## src/rtl/mdr_mem_if_if.sv

```systemverilog
// rtl/mdr_mem_if_if.sv - memory-side handshake bundle for the memory data register
interface mdr_mem_if_if #(
  parameter int DATA_W = 32,
  parameter int ADDR_W = 9
);
  logic                  mem_req;
  logic                  mem_we;
  logic [ADDR_W-1:0]     mem_addr;
  logic [DATA_W/8-1:0]   mem_be;
  logic [DATA_W-1:0]     mem_wdata;
  logic [DATA_W-1:0]     mem_rdata;
  logic                  mem_ack;

  modport master (
    output mem_req, mem_we, mem_addr, mem_be, mem_wdata,
    input  mem_rdata, mem_ack
  );

  modport slave (
    input  mem_req, mem_we, mem_addr, mem_be, mem_wdata,
    output mem_rdata, mem_ack
  );
endinterface

```

## src/rtl/mdr_mem_if.sv

```systemverilog
// rtl/mdr_mem_if.sv - memory data register with sized read/write handshake and ack timeout
module mdr_mem_if #(
  parameter int DATA_W   = 32,
  parameter int ADDR_W   = 9,
  parameter int MAX_WAIT = 15
) (
  input  logic              clock,
  input  logic              reset_n,
  input  logic [DATA_W-1:0] BusMuxOut,
  input  logic              MDRin,
  input  logic              Read,
  input  logic              Write,
  input  logic [ADDR_W-1:0] addr,
  input  logic [1:0]        size,
  input  logic              sign_ext,
  mdr_mem_if_if.master      mem,
  output logic [DATA_W-1:0] Q,
  output logic              busy,
  output logic              done,
  output logic              err
);
  localparam int  BE_W     = DATA_W / 8;
  localparam int  OFF_W    = $clog2(BE_W);
  localparam int  CNT_W    = $clog2(MAX_WAIT + 1);
  localparam bit  NO_DWORD = (DATA_W == 32);

  typedef enum logic [1:0] {IDLE, RD, WR} state_t;

  state_t             state;
  logic [OFF_W-1:0]   off_q;
  logic [1:0]         size_q;
  logic               sext_q;
  logic [CNT_W-1:0]   wait_cnt;

  logic               cmd_illegal;
  logic [OFF_W-1:0]   cmd_off;
  logic [2:0]         lane_mask;
  logic [BE_W-1:0]    wr_be_base;
  logic [BE_W-1:0]    wr_be;
  logic [DATA_W-1:0]  wr_data;
  logic [DATA_W-1:0]  rd_lane;
  logic [DATA_W-1:0]  rd_ext;

  assign cmd_off = addr[OFF_W-1:0];
  assign busy    = (state != IDLE);

  // Command check and write-lane preparation, evaluated from the live command inputs
  always_comb begin
    cmd_illegal = 1'b0;
    lane_mask   = 3'd0;
    wr_be_base  = '0;
    wr_data     = '0;
    unique case (size)
      2'd0: begin lane_mask = 3'd0; wr_be_base = BE_W'(1); end
      2'd1: begin lane_mask = 3'd1; wr_be_base = BE_W'(3);  cmd_illegal = addr[0]; end
      2'd2: begin lane_mask = 3'd3; wr_be_base = BE_W'(15); cmd_illegal = |addr[1:0]; end
      2'd3: begin lane_mask = 3'd7; wr_be_base = '1;        cmd_illegal = NO_DWORD | (|addr[2:0]); end
    endcase
    wr_be = wr_be_base << cmd_off;
    for (int i = 0; i < BE_W; i++) begin
      wr_data[8*i +: 8] = Q[8*(i & int'(lane_mask) & (BE_W-1)) +: 8];
    end
  end

  always_comb begin
    rd_lane = mem.mem_rdata >> {off_q, 3'b000};
    rd_ext  = rd_lane;
    unique case (size_q)
      2'd0: rd_ext = sext_q ? DATA_W'($signed(rd_lane[7:0]))  : DATA_W'(rd_lane[7:0]);
      2'd1: rd_ext = sext_q ? DATA_W'($signed(rd_lane[15:0])) : DATA_W'(rd_lane[15:0]);
      2'd2: rd_ext = sext_q ? DATA_W'($signed(rd_lane[31:0])) : DATA_W'(rd_lane[31:0]);
      2'd3: rd_ext = rd_lane;
    endcase
  end

  always_ff @(posedge clock or negedge reset_n) begin
    if (!reset_n) begin
      state         <= IDLE;
      Q             <= '0;
      off_q         <= '0;
      size_q        <= '0;
      sext_q        <= 1'b0;
      wait_cnt      <= '0;
      done          <= 1'b0;
      err           <= 1'b0;
      mem.mem_req   <= 1'b0;
      mem.mem_we    <= 1'b0;
      mem.mem_addr  <= '0;
      mem.mem_be    <= '0;
      mem.mem_wdata <= '0;
    end else begin
      done <= 1'b0;
      err  <= 1'b0;
      unique case (state)
        IDLE: begin
          if (Read ^ Write) begin
            if (cmd_illegal) begin
              err <= 1'b1;
            end else begin
              state         <= Read ? RD : WR;
              off_q         <= cmd_off;
              size_q        <= size;
              sext_q        <= sign_ext;
              wait_cnt      <= '0;
              mem.mem_req   <= 1'b1;
              mem.mem_we    <= Write;
              mem.mem_addr  <= addr & ~ADDR_W'(BE_W - 1);
              mem.mem_be    <= Write ? wr_be : '1;
              mem.mem_wdata <= Write ? wr_data : '0;
            end
          end else if (Read & Write) begin
            err <= 1'b1;
          end else if (MDRin) begin
            Q <= BusMuxOut;
          end
        end
        RD, WR: begin
          // An ack on the last allowed cycle still wins over the timeout
          if (mem.mem_ack) begin
            if (state == RD) Q <= rd_ext;
            done        <= 1'b1;
            state       <= IDLE;
            mem.mem_req <= 1'b0;
            mem.mem_we  <= 1'b0;
            wait_cnt    <= '0;
          end else if (wait_cnt == CNT_W'(MAX_WAIT - 1)) begin
            err         <= 1'b1;
            state       <= IDLE;
            mem.mem_req <= 1'b0;
            mem.mem_we  <= 1'b0;
            wait_cnt    <= '0;
          end else begin
            wait_cnt <= wait_cnt + 1'b1;
          end
        end
        default: state <= IDLE;
      endcase
    end
  end
endmodule
```

## src/flat_wrapper.sv

```systemverilog
// flat-port wrapper written by rule: the top's interface ports become plain ports
module mdr_mem_if_flat 
#(
  parameter int DATA_W   = 32,
  parameter int ADDR_W   = 9,
  parameter int MAX_WAIT = 15
)
  (clock, reset_n, BusMuxOut, MDRin, Read, Write, addr, size, sign_ext, Q, busy, done, err, mem_mem_req, mem_mem_we, mem_mem_addr, mem_mem_be, mem_mem_wdata, mem_mem_rdata, mem_mem_ack);
  mdr_mem_if_if #(.DATA_W(DATA_W), .ADDR_W(ADDR_W)) mem_i ();
  input  logic clock;
  input  logic reset_n;
  input  logic [DATA_W-1:0] BusMuxOut;
  input  logic MDRin;
  input  logic Read;
  input  logic Write;
  input  logic [ADDR_W-1:0] addr;
  input  logic [1:0] size;
  input  logic sign_ext;
  output logic [DATA_W-1:0] Q;
  output logic busy;
  output logic done;
  output logic err;
  output wire logic [$bits(mem_i.mem_req)-1:0] mem_mem_req;
  output wire logic [$bits(mem_i.mem_we)-1:0] mem_mem_we;
  output wire logic [$bits(mem_i.mem_addr)-1:0] mem_mem_addr;
  output wire logic [$bits(mem_i.mem_be)-1:0] mem_mem_be;
  output wire logic [$bits(mem_i.mem_wdata)-1:0] mem_mem_wdata;
  input wire logic [$bits(mem_i.mem_rdata)-1:0] mem_mem_rdata;
  input wire logic [$bits(mem_i.mem_ack)-1:0] mem_mem_ack;
  assign mem_mem_req = mem_i.mem_req;
  assign mem_mem_we = mem_i.mem_we;
  assign mem_mem_addr = mem_i.mem_addr;
  assign mem_mem_be = mem_i.mem_be;
  assign mem_mem_wdata = mem_i.mem_wdata;
  assign mem_i.mem_rdata = mem_mem_rdata;
  assign mem_i.mem_ack = mem_mem_ack;
  mdr_mem_if #(.DATA_W(DATA_W), .ADDR_W(ADDR_W), .MAX_WAIT(MAX_WAIT)) u_core (.clock(clock), .reset_n(reset_n), .BusMuxOut(BusMuxOut), .MDRin(MDRin), .Read(Read), .Write(Write), .addr(addr), .size(size), .sign_ext(sign_ext), .mem(mem_i), .Q(Q), .busy(busy), .done(done), .err(err));
endmodule
```

## config.mk

```make
export PLATFORM = asap7
export DESIGN_NAME = mdr_mem_if_flat
export DESIGN_NICKNAME = d
export VERILOG_FILES = /design/src/rtl/mdr_mem_if_if.sv /design/src/rtl/mdr_mem_if.sv /design/src/flat_wrapper.sv
export SDC_FILE = /design/constraint.sdc
export NUM_CORES = 1
export LEC_CHECK = 0
export ABC_AREA = 1
export BUFFER_PORTS_ARGS = -buffer_cell BUFx2_ASAP7_75t_R
export CAP_MARGIN = 15
export CORE_MARGIN = 1.5
export CORE_UTILIZATION = 30
export CORNER = WC
export DETAILED_ROUTE_END_ITERATION = 16
export PLACE_DENSITY = 0.56
export RECOVER_POWER = 50
export SYNTH_ARGS = -nofsm -noshare
export SYNTH_HDL_FRONTEND = slang
export SYNTH_SLANG_ARGS = --single-unit
export TNS_END_PERCENT = 30
```

## constraint.sdc

```tcl
# times in ps, capacitances in fF
create_clock -name clock -period 490 [get_ports clock]
set_input_delay 24.5 -clock clock [delete_from_list [all_inputs] [get_ports clock]]
set_output_delay 24.5 -clock clock [all_outputs]
set_load 5 [all_outputs]
```

==> results.md, run 1 <==
- Outcome: complete, but fails checks
- Violated checks: slew limit
- Sw Share: 0.483
- Top_reg_cell synth: DFFASRHQNx1
- Longest Clk Path Bufs: 2
- Pleak: 1.10 uW
- Sinks on the clock net: 90
- Power density cells: 6720 nW/um^2
- Starting Density: 0.304
- FFs w/ async S/R, synth: 1.00
- P_sw: 372 uW
- Critical path startpoint category: flop
- Gpl congestion: 0.554
- Post-Syn Area: 88.8 um^2
- Setup CP Type: flop to flop
- H-tree lvl count: 3
- CTS buffer count: 9
- Ys Warns: 1
- Aggregate global-route resource usage: 0.0745
- Vias per std cell: 6.19
- Detailed Route WL: 2.49 mm
- Origin of the worst setup path: u_core.state[0]
- Worst r2r path cells: 7
- Critical Path Sink: u_core.Q[30]
- Core area: 292 um^2
- Final hold violations: 0
- Reg power frac: 0.306
- Post-Route Setup TNS: 0 ps
- Internal: 397 uW
- Drt first pass iters: 4
- Routed len/inst: 2.14 um
- Hold buffers post-CTS: 89
- Most frequent cell after synthesis: OAI21x1
- Post-CTS setup buffer count: 0
- Largest net degree at the start of global routing: 53
- DP HPWL: 2.00 mm
- Critical Path End Type: flop
- Initial DRC count: 164
- Root Buffer: BUFx4
- Setup Skew: 8.64 ps
- Share of cells above drive strength 1: 0.350
- Area contributors post-synth: DFFASRHQNx1 38%, OAI21x1 18%, NAND2x1 7.9%
- Worst Tran Pin Value: 393 ps
- Row count: 63
- Clock Power Share: 0.123
- Pins Over Slew Limit: 53
- Sequential share of the synthesized area: 0.384
- Design Power: 769 uW
- Flops & latches, synth: 90
- Data arrival time of the worst path: 538 ps
- Yosys top cell area share: 0.384
- Reg2reg end: u_core.Q[30]
- Min-delay src: mem_mem_rdata[25]
- RSZ-0062 raised after global routing: no
- Drt drc: 0
- Min Tclk post-route: 468 ps
- VDD IR max: 2120 uV
- Die Y: 20.2 um
- N_diodes: 0
- Vias in the first global route: 6648
- # IOs: 164
- GRT overflow: 0
- Final setup viols: 0
- Combinational fraction of design power: 0.572
- Highest Clock Rate: 2.13 GHz
- Worst Path Required: 559 ps
- Synth top cells by count: 138 x OAI21x1, 116 x INVx1, 90 x DFFASRHQNx1
- Rel. slew slack: -0.228
- Synthesis-to-layout area growth: 29.0%
- Setup slack, reg-to-reg: 22 ps
- Cell accounting for the most synthesized area: DFFASRHQNx1
- Fin crit share: 0.956
- Unique masters post-synth: 27
- Worst-path clk slew: 41 ps
- Max-Cap Viols: 0
- Post-synthesis average cell area: 0.127 um^2
- Clock Latency Late Sink: 99 ps
- I/O Buffers: 161
- CTS tree: done
- HP Class: primary input to flop
- Post-Synthesis Cells: 698
- Die W: 20.2 um
- First-pass GRT wire length: 3.79 mm
- Area of the die: 408 um^2
- ANT nets after route: 0
- Layout net count: 1112
- Worst r2r src: u_core.state[0]
- Via count: 7186
- CP Max Fanout: 17
-- final cells by class --
type                    instances  area (um^2)
clock buffers                  10        0.991
clock inverters                 6        0.510
fillers                      1543          178
inverters                     120         5.35
multi-input cells             442         45.4
flip-flops and latches         90         34.1
well taps                     126         3.67
tie cells                      92         4.02
repair buffers                275         20.4
-- power groups by stage --
stage | Combinational, uW | Clock [uW] | Sequential, uW
after global placement | 427 | 0 | 240
after floorplan | 329 | 0 | 235
after CTS | 444 | 96.2 | 236
final | 440 | 94.2 | 235
after detailed placement | 428 | 0 | 240
after global routing | 463 | 100 | 239
-- metrics by stage --
step           instance area [um^2]   util  instances  hold WS [ps]  worst slack, ps
6_report                        115  0.392       1161          4.36             21.6
5_1_grt                         115  0.392       1161         0.204             5.35
4_1_cts                         115  0.392       1159         0.276             21.4
3_5_place_dp                    106  0.364       1054          64.6             41.2
3_3_place_gp                    106  0.364       1054          64.5             45.1
2_1_floorplan                  92.7      -        788         -3.75             88.8
-- cells by family after synthesis --
family	share of synthesized area
xor+xnor	0.00542
buf+inv	0.103
simple gates	0.179
compound gates	0.327
other cells	0.000985
flops	0.384
-- worst min-delay path by stage --
stage / slack (ps) / cells past startpoint / to
6_report: 4 / 5 / u_core.Q[1]
5_1_grt: 0.2 / 4 / u_core.Q[0]
4_1_cts: 0.3 / 4 / u_core.mem.mem_be[1]
3_5_place_dp: 65 / 3 / u_core.state[0]
3_3_place_gp: 64 / 3 / u_core.Q[10]
2_1_floorplan: -4 / 0 / u_core.Q[0]
-- critical path, cell delays in order (launching register included) --
cell	delay [ps]
DFFASRHQNx1	121
NOR2x1	53
INVx1	105
AO21x1	56
AND2x2	33
OAI21x1	16
BUFx2	37
NAND2x1	14
-- sequential cells by signal, summed over array words and instances (netlist names), 2 cells and up --
signal,flops
u_core.Q,32
u_core.mem.mem_wdata,32
u_core.mem.mem_addr,7
u_core.mem.mem_be,4
u_core.wait_cnt,4
u_core.off_q,2
u_core.size_q,2
u_core.state,2
-- routing by layer --
layer / up-vias / track usage / wire length, um
M1: 2793 / - / -
M2: 3926 / 0.181 / 1070
M3: 365 / 0.137 / 1110
M4: 102 / 0.0200 / 167
M5: 0 / 0.0281 / 138
M6: 0 / 0 / 0
M7: - / 0 / 0
-- layout by cell type (no fill, tap or decap), types with 13 or more instances in the layout --
master and count:
NAND2x1 80, TIEHIx1 90, AOI211x1 13, AOI21x1 24
AO21x1 61, OAI21x1 138, BUFx2 265, INVx1 116
AND2x2 38, OA21x2 22, NOR2x1 43, DFFASRHQNx1 90
Note: power is estimated with default switching activity, not from simulation.
==> run 2, diff against run 1 <==
--- a/config.mk
+++ b/config.mk
@@ -9,10 +9,10 @@
 export BUFFER_PORTS_ARGS = -buffer_cell BUFx2_ASAP7_75t_R
 export CAP_MARGIN = 15
 export CORE_MARGIN = 1.5
-export CORE_UTILIZATION = 30
+export CORE_UTILIZATION = 50
 export CORNER = WC
 export DETAILED_ROUTE_END_ITERATION = 16
-export PLACE_DENSITY = 0.56
+export PLACE_DENSITY = 0.81
 export RECOVER_POWER = 50
 export SYNTH_ARGS = -nofsm -noshare
 export SYNTH_HDL_FRONTEND = slang
==> run 2 against run 1 <==
Effect of this change:
- the run still ends with slew limit unresolved
- non-clock buffer count decreased by 2
- critical path depth unchanged
- count of clock-buffer cells in the layout increased by 1
- combinational power about the same
- worst setup slack improved by 2.1 ps
- register-to-register slack improved by 2 ps
- final cell count decreased by 2.8%
- wire length decreased by 9.1%
- die area decreased by 35%
- cell area decreased by 0.73%
==> results.md, run 2 (same netlist as run 1, synthesis figures left out) <==
- Outcome: complete, but fails checks (unchanged)
- Violated checks: slew limit (unchanged)
- Starting Density: 0.516 (was 0.304)
- Pleak: 1.11 uW (was 1.10 uW)
- Root Buffer: BUFx4 (unchanged)
- Top flop regs: u_core.Q (32), u_core.mem.mem_wdata (32), u_core.mem.mem_addr (7) (unchanged)
- Via count: 7273 (was 7186)
- Initial DRC count: 142 (was 164)
- Max-Cap Viols: 0 (unchanged)
- Highest Clock Rate: 2.14 GHz (was 2.13 GHz)
- Routed len/inst: 2.00 um (was 2.14 um)
- Drt first pass iters: 4 (unchanged)
- Clock Latency Late Sink: 97 ps (was 99 ps)
- Commonest cells after routing, fill and taps aside: 262 x BUFx2, 138 x OAI21x1, 116 x INVx1, 90 x DFFASRHQNx1, 90 x TIEHIx1 (was 265 x BUFx2, 138 x OAI21x1, 116 x INVx1, 90 x DFFASRHQNx1, 90 x TIEHIx1)
- Vias in the first global route: 6827 (was 6648)
- ANT nets after route: 0 (unchanged)
- CTS tree: done (unchanged)
- RSZ-0062 raised after global routing: no (unchanged)
- Worst-path clk slew: 38 ps (was 41 ps)
- Final instance area: 114 um^2 (was 115 um^2)
- Aggregate global-route resource usage: 0.104 (was 0.0745)
- DP HPWL: 1.76 mm (was 2.00 mm)
- Min Tclk post-route: 466 ps (was 468 ps)
- Vias per std cell: 6.45 (was 6.19)
- Longest Clk Path Bufs: 2 (unchanged)
- Fin crit share: 0.952 (was 0.956)
- Final hold violations: 0 (unchanged)
- Row count: 48 (was 63)
- Setup CP Type: flop to flop (unchanged)
- Setup Skew: 7.58 ps (was 8.64 ps)
- Die Y: 16.3 um (was 20.2 um)
- Layout net count: 1110 (was 1112)
- Pins Over Slew Limit: 44 (was 53)
- Sinks on the clock net: 90 (unchanged)
- H-tree lvl count: 3 (unchanged)
- VDD IR max: 1980 uV (was 2120 uV)
- I/O Buffers: 161 (unchanged)
- HP Class: primary input to flop (unchanged)
- Worst Path Required: 557 ps (was 559 ps)
- Synthesis-to-layout area growth: 28.0% (was 29.0%)
- Largest net degree at the start of global routing: 48 (was 53)
- Die W: 16.3 um (was 20.2 um)
- Worst Tran Pin Value: 331 ps (was 393 ps)
- Share of cells above drive strength 1: 0.349 (was 0.350)
- N_diodes: 0 (unchanged)
- Drt drc: 0 (unchanged)
- Data arrival time of the worst path: 534 ps (was 538 ps)
- # IOs: 164 (unchanged)
- Post-CTS setup buffer count: 0 (unchanged)
- Power density cells: 6750 nW/um^2 (was 6720 nW/um^2)
- Rel. slew slack: -0.0349 (was -0.228)
- CTS buffer count: 9 (unchanged)
- GRT overflow: 0 (unchanged)
- Core area: 172 um^2 (was 292 um^2)
- Post-Route Setup TNS: 0 ps (unchanged)
- Final setup viols: 0 (unchanged)
- Gpl congestion: 0.587 (was 0.554)
- CP Max Fanout: 45 (was 17)
- Detailed Route WL: 2.26 mm (was 2.49 mm)
- Placement Cell Area: 106 um^2 (about the same)
- Commonest non-fill, non-tap cell in the layout: BUFx2 (unchanged)
- Critical Path End Type: flop (unchanged)
- Critical path startpoint category: flop (unchanged)
- First-pass GRT wire length: 3.53 mm (was 3.79 mm)
- Area of the die: 267 um^2 (was 408 um^2)
[run 2: changes by cell type in the layout (fill, tap and decap cells not counted)]
cell and delta:
AO21x2 +1, INVx4 -2, BUFx5 -2, AO21x1 -1, BUFx2 -3, BUFx8 +1, BUFx4 -1, BUFx6f +4
[run 2: critical path, stage by stage (launching register included)]
cell and delay (ps):
DFFASRHQNx1 109, BUFx6f 75, OR2x2 54, AOI21x1 15
OAI21x1 86, AOI21x1 40, OAI21x1 23, BUFx2 30
[run 2: final timing paths]
kind                                     from              endpoint  slack (ps)  depth (start not counted)
max                           u_core.off_q[0]          u_core.Q[14]          24                          7
min                                   addr[1]  u_core.mem.mem_be[1]           5                          4
max reg2reg                   u_core.off_q[0]          u_core.Q[14]          24                          7
min reg2reg                u_core.mem.mem_req    u_core.mem.mem_req          83                          1
max in group asynchronous             reset_n          u_core.Q[12]         262                          4
min in group asynchronous             reset_n  u_core.mem.mem_be[1]          34                          3
[run 2: what timing repair did]
| item | in CTS | in global routing |
|---|---|---|
| resized for setup | 0 | 1 |
| endpoints found under the hold margin | 106 | 4 |
| endpoints found under the setup margin | 0 | 1 |
| hold buffers | 87 | 4 |
[run 2: layer usage]
layer  global-route usage  wire, um  up-vias
M1                      -         -     2788
M2                  0.239       784     3807
M3                  0.196      1050      563
M4                 0.0317       289      113
M5                 0.0444       136        2
M6                      0         0        0
M7                      0         0        -
[run 2: layout make-up]
class,count,area (um^2)
inverters,120,5.35
clock buffers,11,1.17
repair buffers,273,20.5
well taps,96,2.80
fillers,927,58.5
multi-input cells,442,45.4
clock inverters,4,0.335
flip-flops and latches,90,34.1
tie cells,92,4.02
[run 2: per-stage QoR]
stage               hold WS [ps]  utilization  setup slack [ps]  total power, uW  instances
finish                      5.15        0.660              23.7              767       1128
global route               0.454        0.660              7.65              798       1128
CTS                       0.0570        0.659              22.6              767       1124
detailed placement          63.6        0.613              52.2              661       1022
global placement            64.4        0.613              59.9              657       1022
floorplan                  -3.75            -              88.8              564        788
[run 2: power by group]
| part | internal [uW] | switching (uW) |
|---|---|---|
| registers | 207 | 28.6 |
| logic | 157 | 279 |
| clock network | 36.1 | 57.5 |
| total | 401 | 365 |
==> run 3, diff against run 2 <==
--- a/config.mk
+++ b/config.mk
@@ -5,14 +5,13 @@
 export SDC_FILE = /design/constraint.sdc
 export NUM_CORES = 1
 export LEC_CHECK = 0
-export ABC_AREA = 1
 export BUFFER_PORTS_ARGS = -buffer_cell BUFx2_ASAP7_75t_R
 export CAP_MARGIN = 15
 export CORE_MARGIN = 1.5
 export CORE_UTILIZATION = 50
 export CORNER = WC
 export DETAILED_ROUTE_END_ITERATION = 16
-export PLACE_DENSITY = 0.81
+export PLACE_DENSITY = 0.82
 export RECOVER_POWER = 50
 export SYNTH_ARGS = -nofsm -noshare
 export SYNTH_HDL_FRONTEND = slang
==> run 3 against run 2 <==
Effect of this change:
- the run now ends clean
- critical path depth down 1
- utilization up 1.4 points
- sequential power up 3%
- via count down 0.71%
- register-to-register slack worse by 18 ps
- critical path type unchanged
==> results.md, run 3 <==
- Largest net degree at the start of global routing: 43 (was 48)
- Final setup viols: 0 (unchanged)
- Setup slack, reg-to-reg: 6 ps (was 24 ps)
- Min Tclk post-route: 484 ps (was 466 ps)
- Row count: 46 (was 48)
- H-tree lvl count: 3 (unchanged)
- Synth top cells by count: 117 x INVx1, 90 x DFFASRHQNx1, 90 x NAND2x1 (was 138 x OAI21x1, 116 x INVx1, 90 x DFFASRHQNx1)
- Clock Latency Late Sink: 96 ps (was 97 ps)
- Detailed Route WL: 2.19 mm (was 2.26 mm)
- Top_reg_cell synth: DFFASRHQNx1 (unchanged)
- M2 Routed Length: 753 um (was 784 um)
- Crit path max-delay family: compound AO/OA/AOI/OAI gates (unchanged)
- Slowest CP cell: DFFASRHQNx1 (unchanged)
- Max-Cap Viols: 0 (unchanged)
- Data arrival time of the worst path: 546 ps (was 534 ps)
- Ys Warns: 1 (unchanged)
- Top flop regs: u_core.Q (32), u_core.mem.mem_wdata (32), u_core.mem.mem_addr (7) (unchanged)
- Pleak: 0.986 uW (was 1.11 uW)
- Critical path startpoint category: flop (unchanged)
- FFs w/ async S/R, synth: 1.00 (unchanged)
- # IOs: 164 (unchanged)
- Clock Power Share: 0.157 (was 0.122)
- Area contributors post-synth: DFFASRHQNx1 42%, NAND2x1 9.7%, INVx1 6.3% (was DFFASRHQNx1 38%, OAI21x1 18%, NAND2x1 7.9%)
- M3 wire length: 991 um (was 1.05 mm)
- Rel. slew slack: 0.149 (was -0.0349)
- VDD IR max: 2090 uV (was 1980 uV)
- Yosys top cell area share: 0.419 (was 0.384)
- Top cell by count, worst path: AOI22x1
- Initial DRC count: 258 (was 142)
- Sequential share of the synthesized area: 0.419 (was 0.384)
- Routed len/inst: 2.08 um (was 2.00 um)
- RSZ-0062 raised after global routing: yes (was no)
- Sinks on the clock net: 90 (unchanged)
- Combinational fraction of design power: 0.517 (was 0.570)
- Outcome: finished, final reports clean (was complete, but fails checks)
- Die W: 15.8 um (was 16.3 um)
- Unique masters post-synth: 35 (was 27)
- Origin of the worst setup path: u_core.off_q[0] (unchanged)
- Sw Share: 0.431 (was 0.476)
- DP HPWL: 1.63 mm (was 1.76 mm)
- N_diodes: 0 (unchanged)
- I/O Buffers: 161 (unchanged)
- Via count: 7221 (was 7273)
- Post-synthesis average cell area: 0.130 um^2 (was 0.127 um^2)
- Vias in the first global route: 6298 (was 6827)
- First-pass GRT wire length: 3.30 mm (was 3.53 mm)
- HP Class: primary input to flop (unchanged)
- Design Power: 743 uW (was 767 uW)
- Aggregate global-route resource usage: 0.105 (was 0.104)
- Cell accounting for the most synthesized area: DFFASRHQNx1 (unchanged)
- M4 wire length: 356 um (was 289 um)
- Die Y: 15.8 um (was 16.3 um)
- GRT overflow: 0 (unchanged)
- Placement Cell Area: 96.7 um^2 (was 106 um^2)
- Critical Path End Type: flop (unchanged)
- Worst Path Required: 552 ps (was 557 ps)
- Post-Syn Area: 81.5 um^2 (was 88.8 um^2)
- Power density cells: 6960 nW/um^2 (was 6750 nW/um^2)
- Critical Path Sink: u_core.Q[17] (was u_core.Q[14])
- Worst Tran Pin Value: 272 ps (was 331 ps)
- Post-Synthesis Cells: 626 (was 698)
- Most frequent cell after synthesis: INVx1 (was OAI21x1)
- Longest Clk Path Bufs: 2 (unchanged)
- Area of the die: 249 um^2 (was 267 um^2)
- Max Used Layer: M5
- Reg2reg end: u_core.Q[17] (was u_core.Q[14])
- Highest Clock Rate: 2.07 GHz (was 2.14 GHz)
- Hold Slack: 4.31 ps (was 5.15 ps)
- Root Buffer: BUFx4 (unchanged)
- ANT nets after route: 0 (unchanged)
- Worst r2r src: u_core.off_q[0] (unchanged)
- Commonest cells after routing, fill and taps aside: 282 x BUFx2, 117 x INVx1, 90 x NAND2x1, 90 x DFFASRHQNx1, 90 x TIEHIx1 (was 262 x BUFx2, 138 x OAI21x1, 116 x INVx1, 90 x DFFASRHQNx1, 90 x TIEHIx1)
- Drt drc: 0 (unchanged)
- Post-layout util: 0.675 (was 0.660)
- Worst-path clk slew: 42 ps (was 38 ps)
- Internal: 422 uW (was 401 uW)
- CTS buffer count: 9 (unchanged)
- Worst r2r path cells: 6 (was 7)
- Setup Skew: 7.43 ps (was 7.58 ps)
- Final hold violations: 0 (unchanged)
- Critical Path Stages: 6 (was 7)
- P_sw: 320 uW (was 365 uW)
- CP Max Fanout: 42 (was 45)
- Flops & latches, synth: 90 (unchanged)
- Commonest non-fill, non-tap cell in the layout: BUFx2 (unchanged)
- Crit-path cells: BUFx6f -> AND2x2 -> AO21x1 -> AOI22x1 -> OA211x2 -> AOI22x1 (was BUFx6f -> OR2x2 -> AOI21x1 -> OAI21x1 -> AOI21x1 -> OAI21x1 -> BUFx2)
- Core area: 158 um^2 (was 172 um^2)
- CTS tree: done (unchanged)
- Final instance area: 107 um^2 (was 114 um^2)
- Share of cells above drive strength 1: 0.401 (was 0.349)
- Crit path buf inv count: 1 (was 2)
- Fin crit share: 0.988 (was 0.952)
- Starting Density: 0.515 (was 0.516)
- Vias per std cell: 6.85 (was 6.45)
- Reg power frac: 0.326 (was 0.308)
- Synthesis-to-layout area growth: 31.1% (was 28.0%)
- Setup CP Type: flop to flop (unchanged)
- Layout net count: 1039 (was 1110)
- Gpl congestion: 0.566 (was 0.587)
- CP max stage delay: 134 ps (was 109 ps)
- Drt first pass iters: 4 (unchanged)
- Pins Over Slew Limit: 0 (was 44)
## run 3: metrics by stage
| step | TNS [ps] | std cells | setup slack (ps) |
|---|---|---|---|
| CTS | 0 | 1051 | 11.2 |
| global route | -17.3 | 1054 | -4.35 |
| detailed placement | 0 | 927 | 17.3 |
| finish | 0 | 1054 | 5.88 |
| global placement | 0 | 927 | 23.1 |
| floorplan | 0 | 716 | 45.7 |
## run 3: repair_timing
| item | CTS | global route |
|---|---|---|
| resized for setup | 0 | 0 |
| setup buffers | 0 | 3 |
| hold buffers | 108 | 0 |
| hold endpoints to repair | 109 | 0 |
| endpoints found under the setup margin | 0 | 13 |
## run 3: tightest hold or removal path, delay by kind of cell
kind,cells,cell delay (ps)
compound gates,2,47
buf+inv,3,59
## run 3: logic make-up (layout without fill, tap and decap cells)
| family | count (synthesis) | in the layout | share of synthesized area |
|---|---|---|---|
| compound gates | 194 | 194 | 0.277 |
| buf+inv | 177 | 423 | 0.121 |
| simple gates | 158 | 158 | 0.172 |
| flops | 90 | 90 | 0.419 |
| xor+xnor | 4 | 4 | 0.00787 |
| other cells | 2 | 92 | 0.00107 |
| fa+ha+maj | 1 | 1 | 0.00161 |
## run 3: power by group through the flow
stage | clock, uW | combinational [uW] | sequential (uW)
after detailed placement | 0 | 367 | 246
final | 117 | 384 | 242
after global placement | 0 | 365 | 245
after global routing | 122 | 400 | 245
after floorplan | 0 | 287 | 240
after CTS | 117 | 382 | 242
## run 3: layout make-up
class | count | area [um^2]
well taps | 92 | 2.68
inverters | 117 | 5.12
clock inverters | 2 | 0.146
multi-input cells | 357 | 37.4
clock buffers | 14 | 1.91
flip-flops and latches | 90 | 34.1
tie cells | 92 | 4.02
fillers | 801 | 51.5
repair buffers | 290 | 21.4
## run 3: worst min-delay path by stage
| stage | from | to | slack [ps] | cells past startpoint |
|---|---|---|---|---|
| floorplan | reset_n | u_core.Q[0] | -4 | 0 |
| global placement | sign_ext | u_core.sext_q | 63 | 2 |
| detailed placement | sign_ext | u_core.sext_q | 65 | 2 |
| CTS | BusMuxOut[5] | u_core.Q[5] | 3 | 5 |
| global route | BusMuxOut[5] | u_core.Q[5] | 3 | 5 |
| finish | BusMuxOut[5] | u_core.Q[5] | 4 | 5 |
## run 3: per-layer routing
layer  track usage  up-vias
M7               0        -
M6               0        0
M5          0.0308        0
M4          0.0308       86
M3           0.197      736
M2           0.257     3771
M1               -     2628
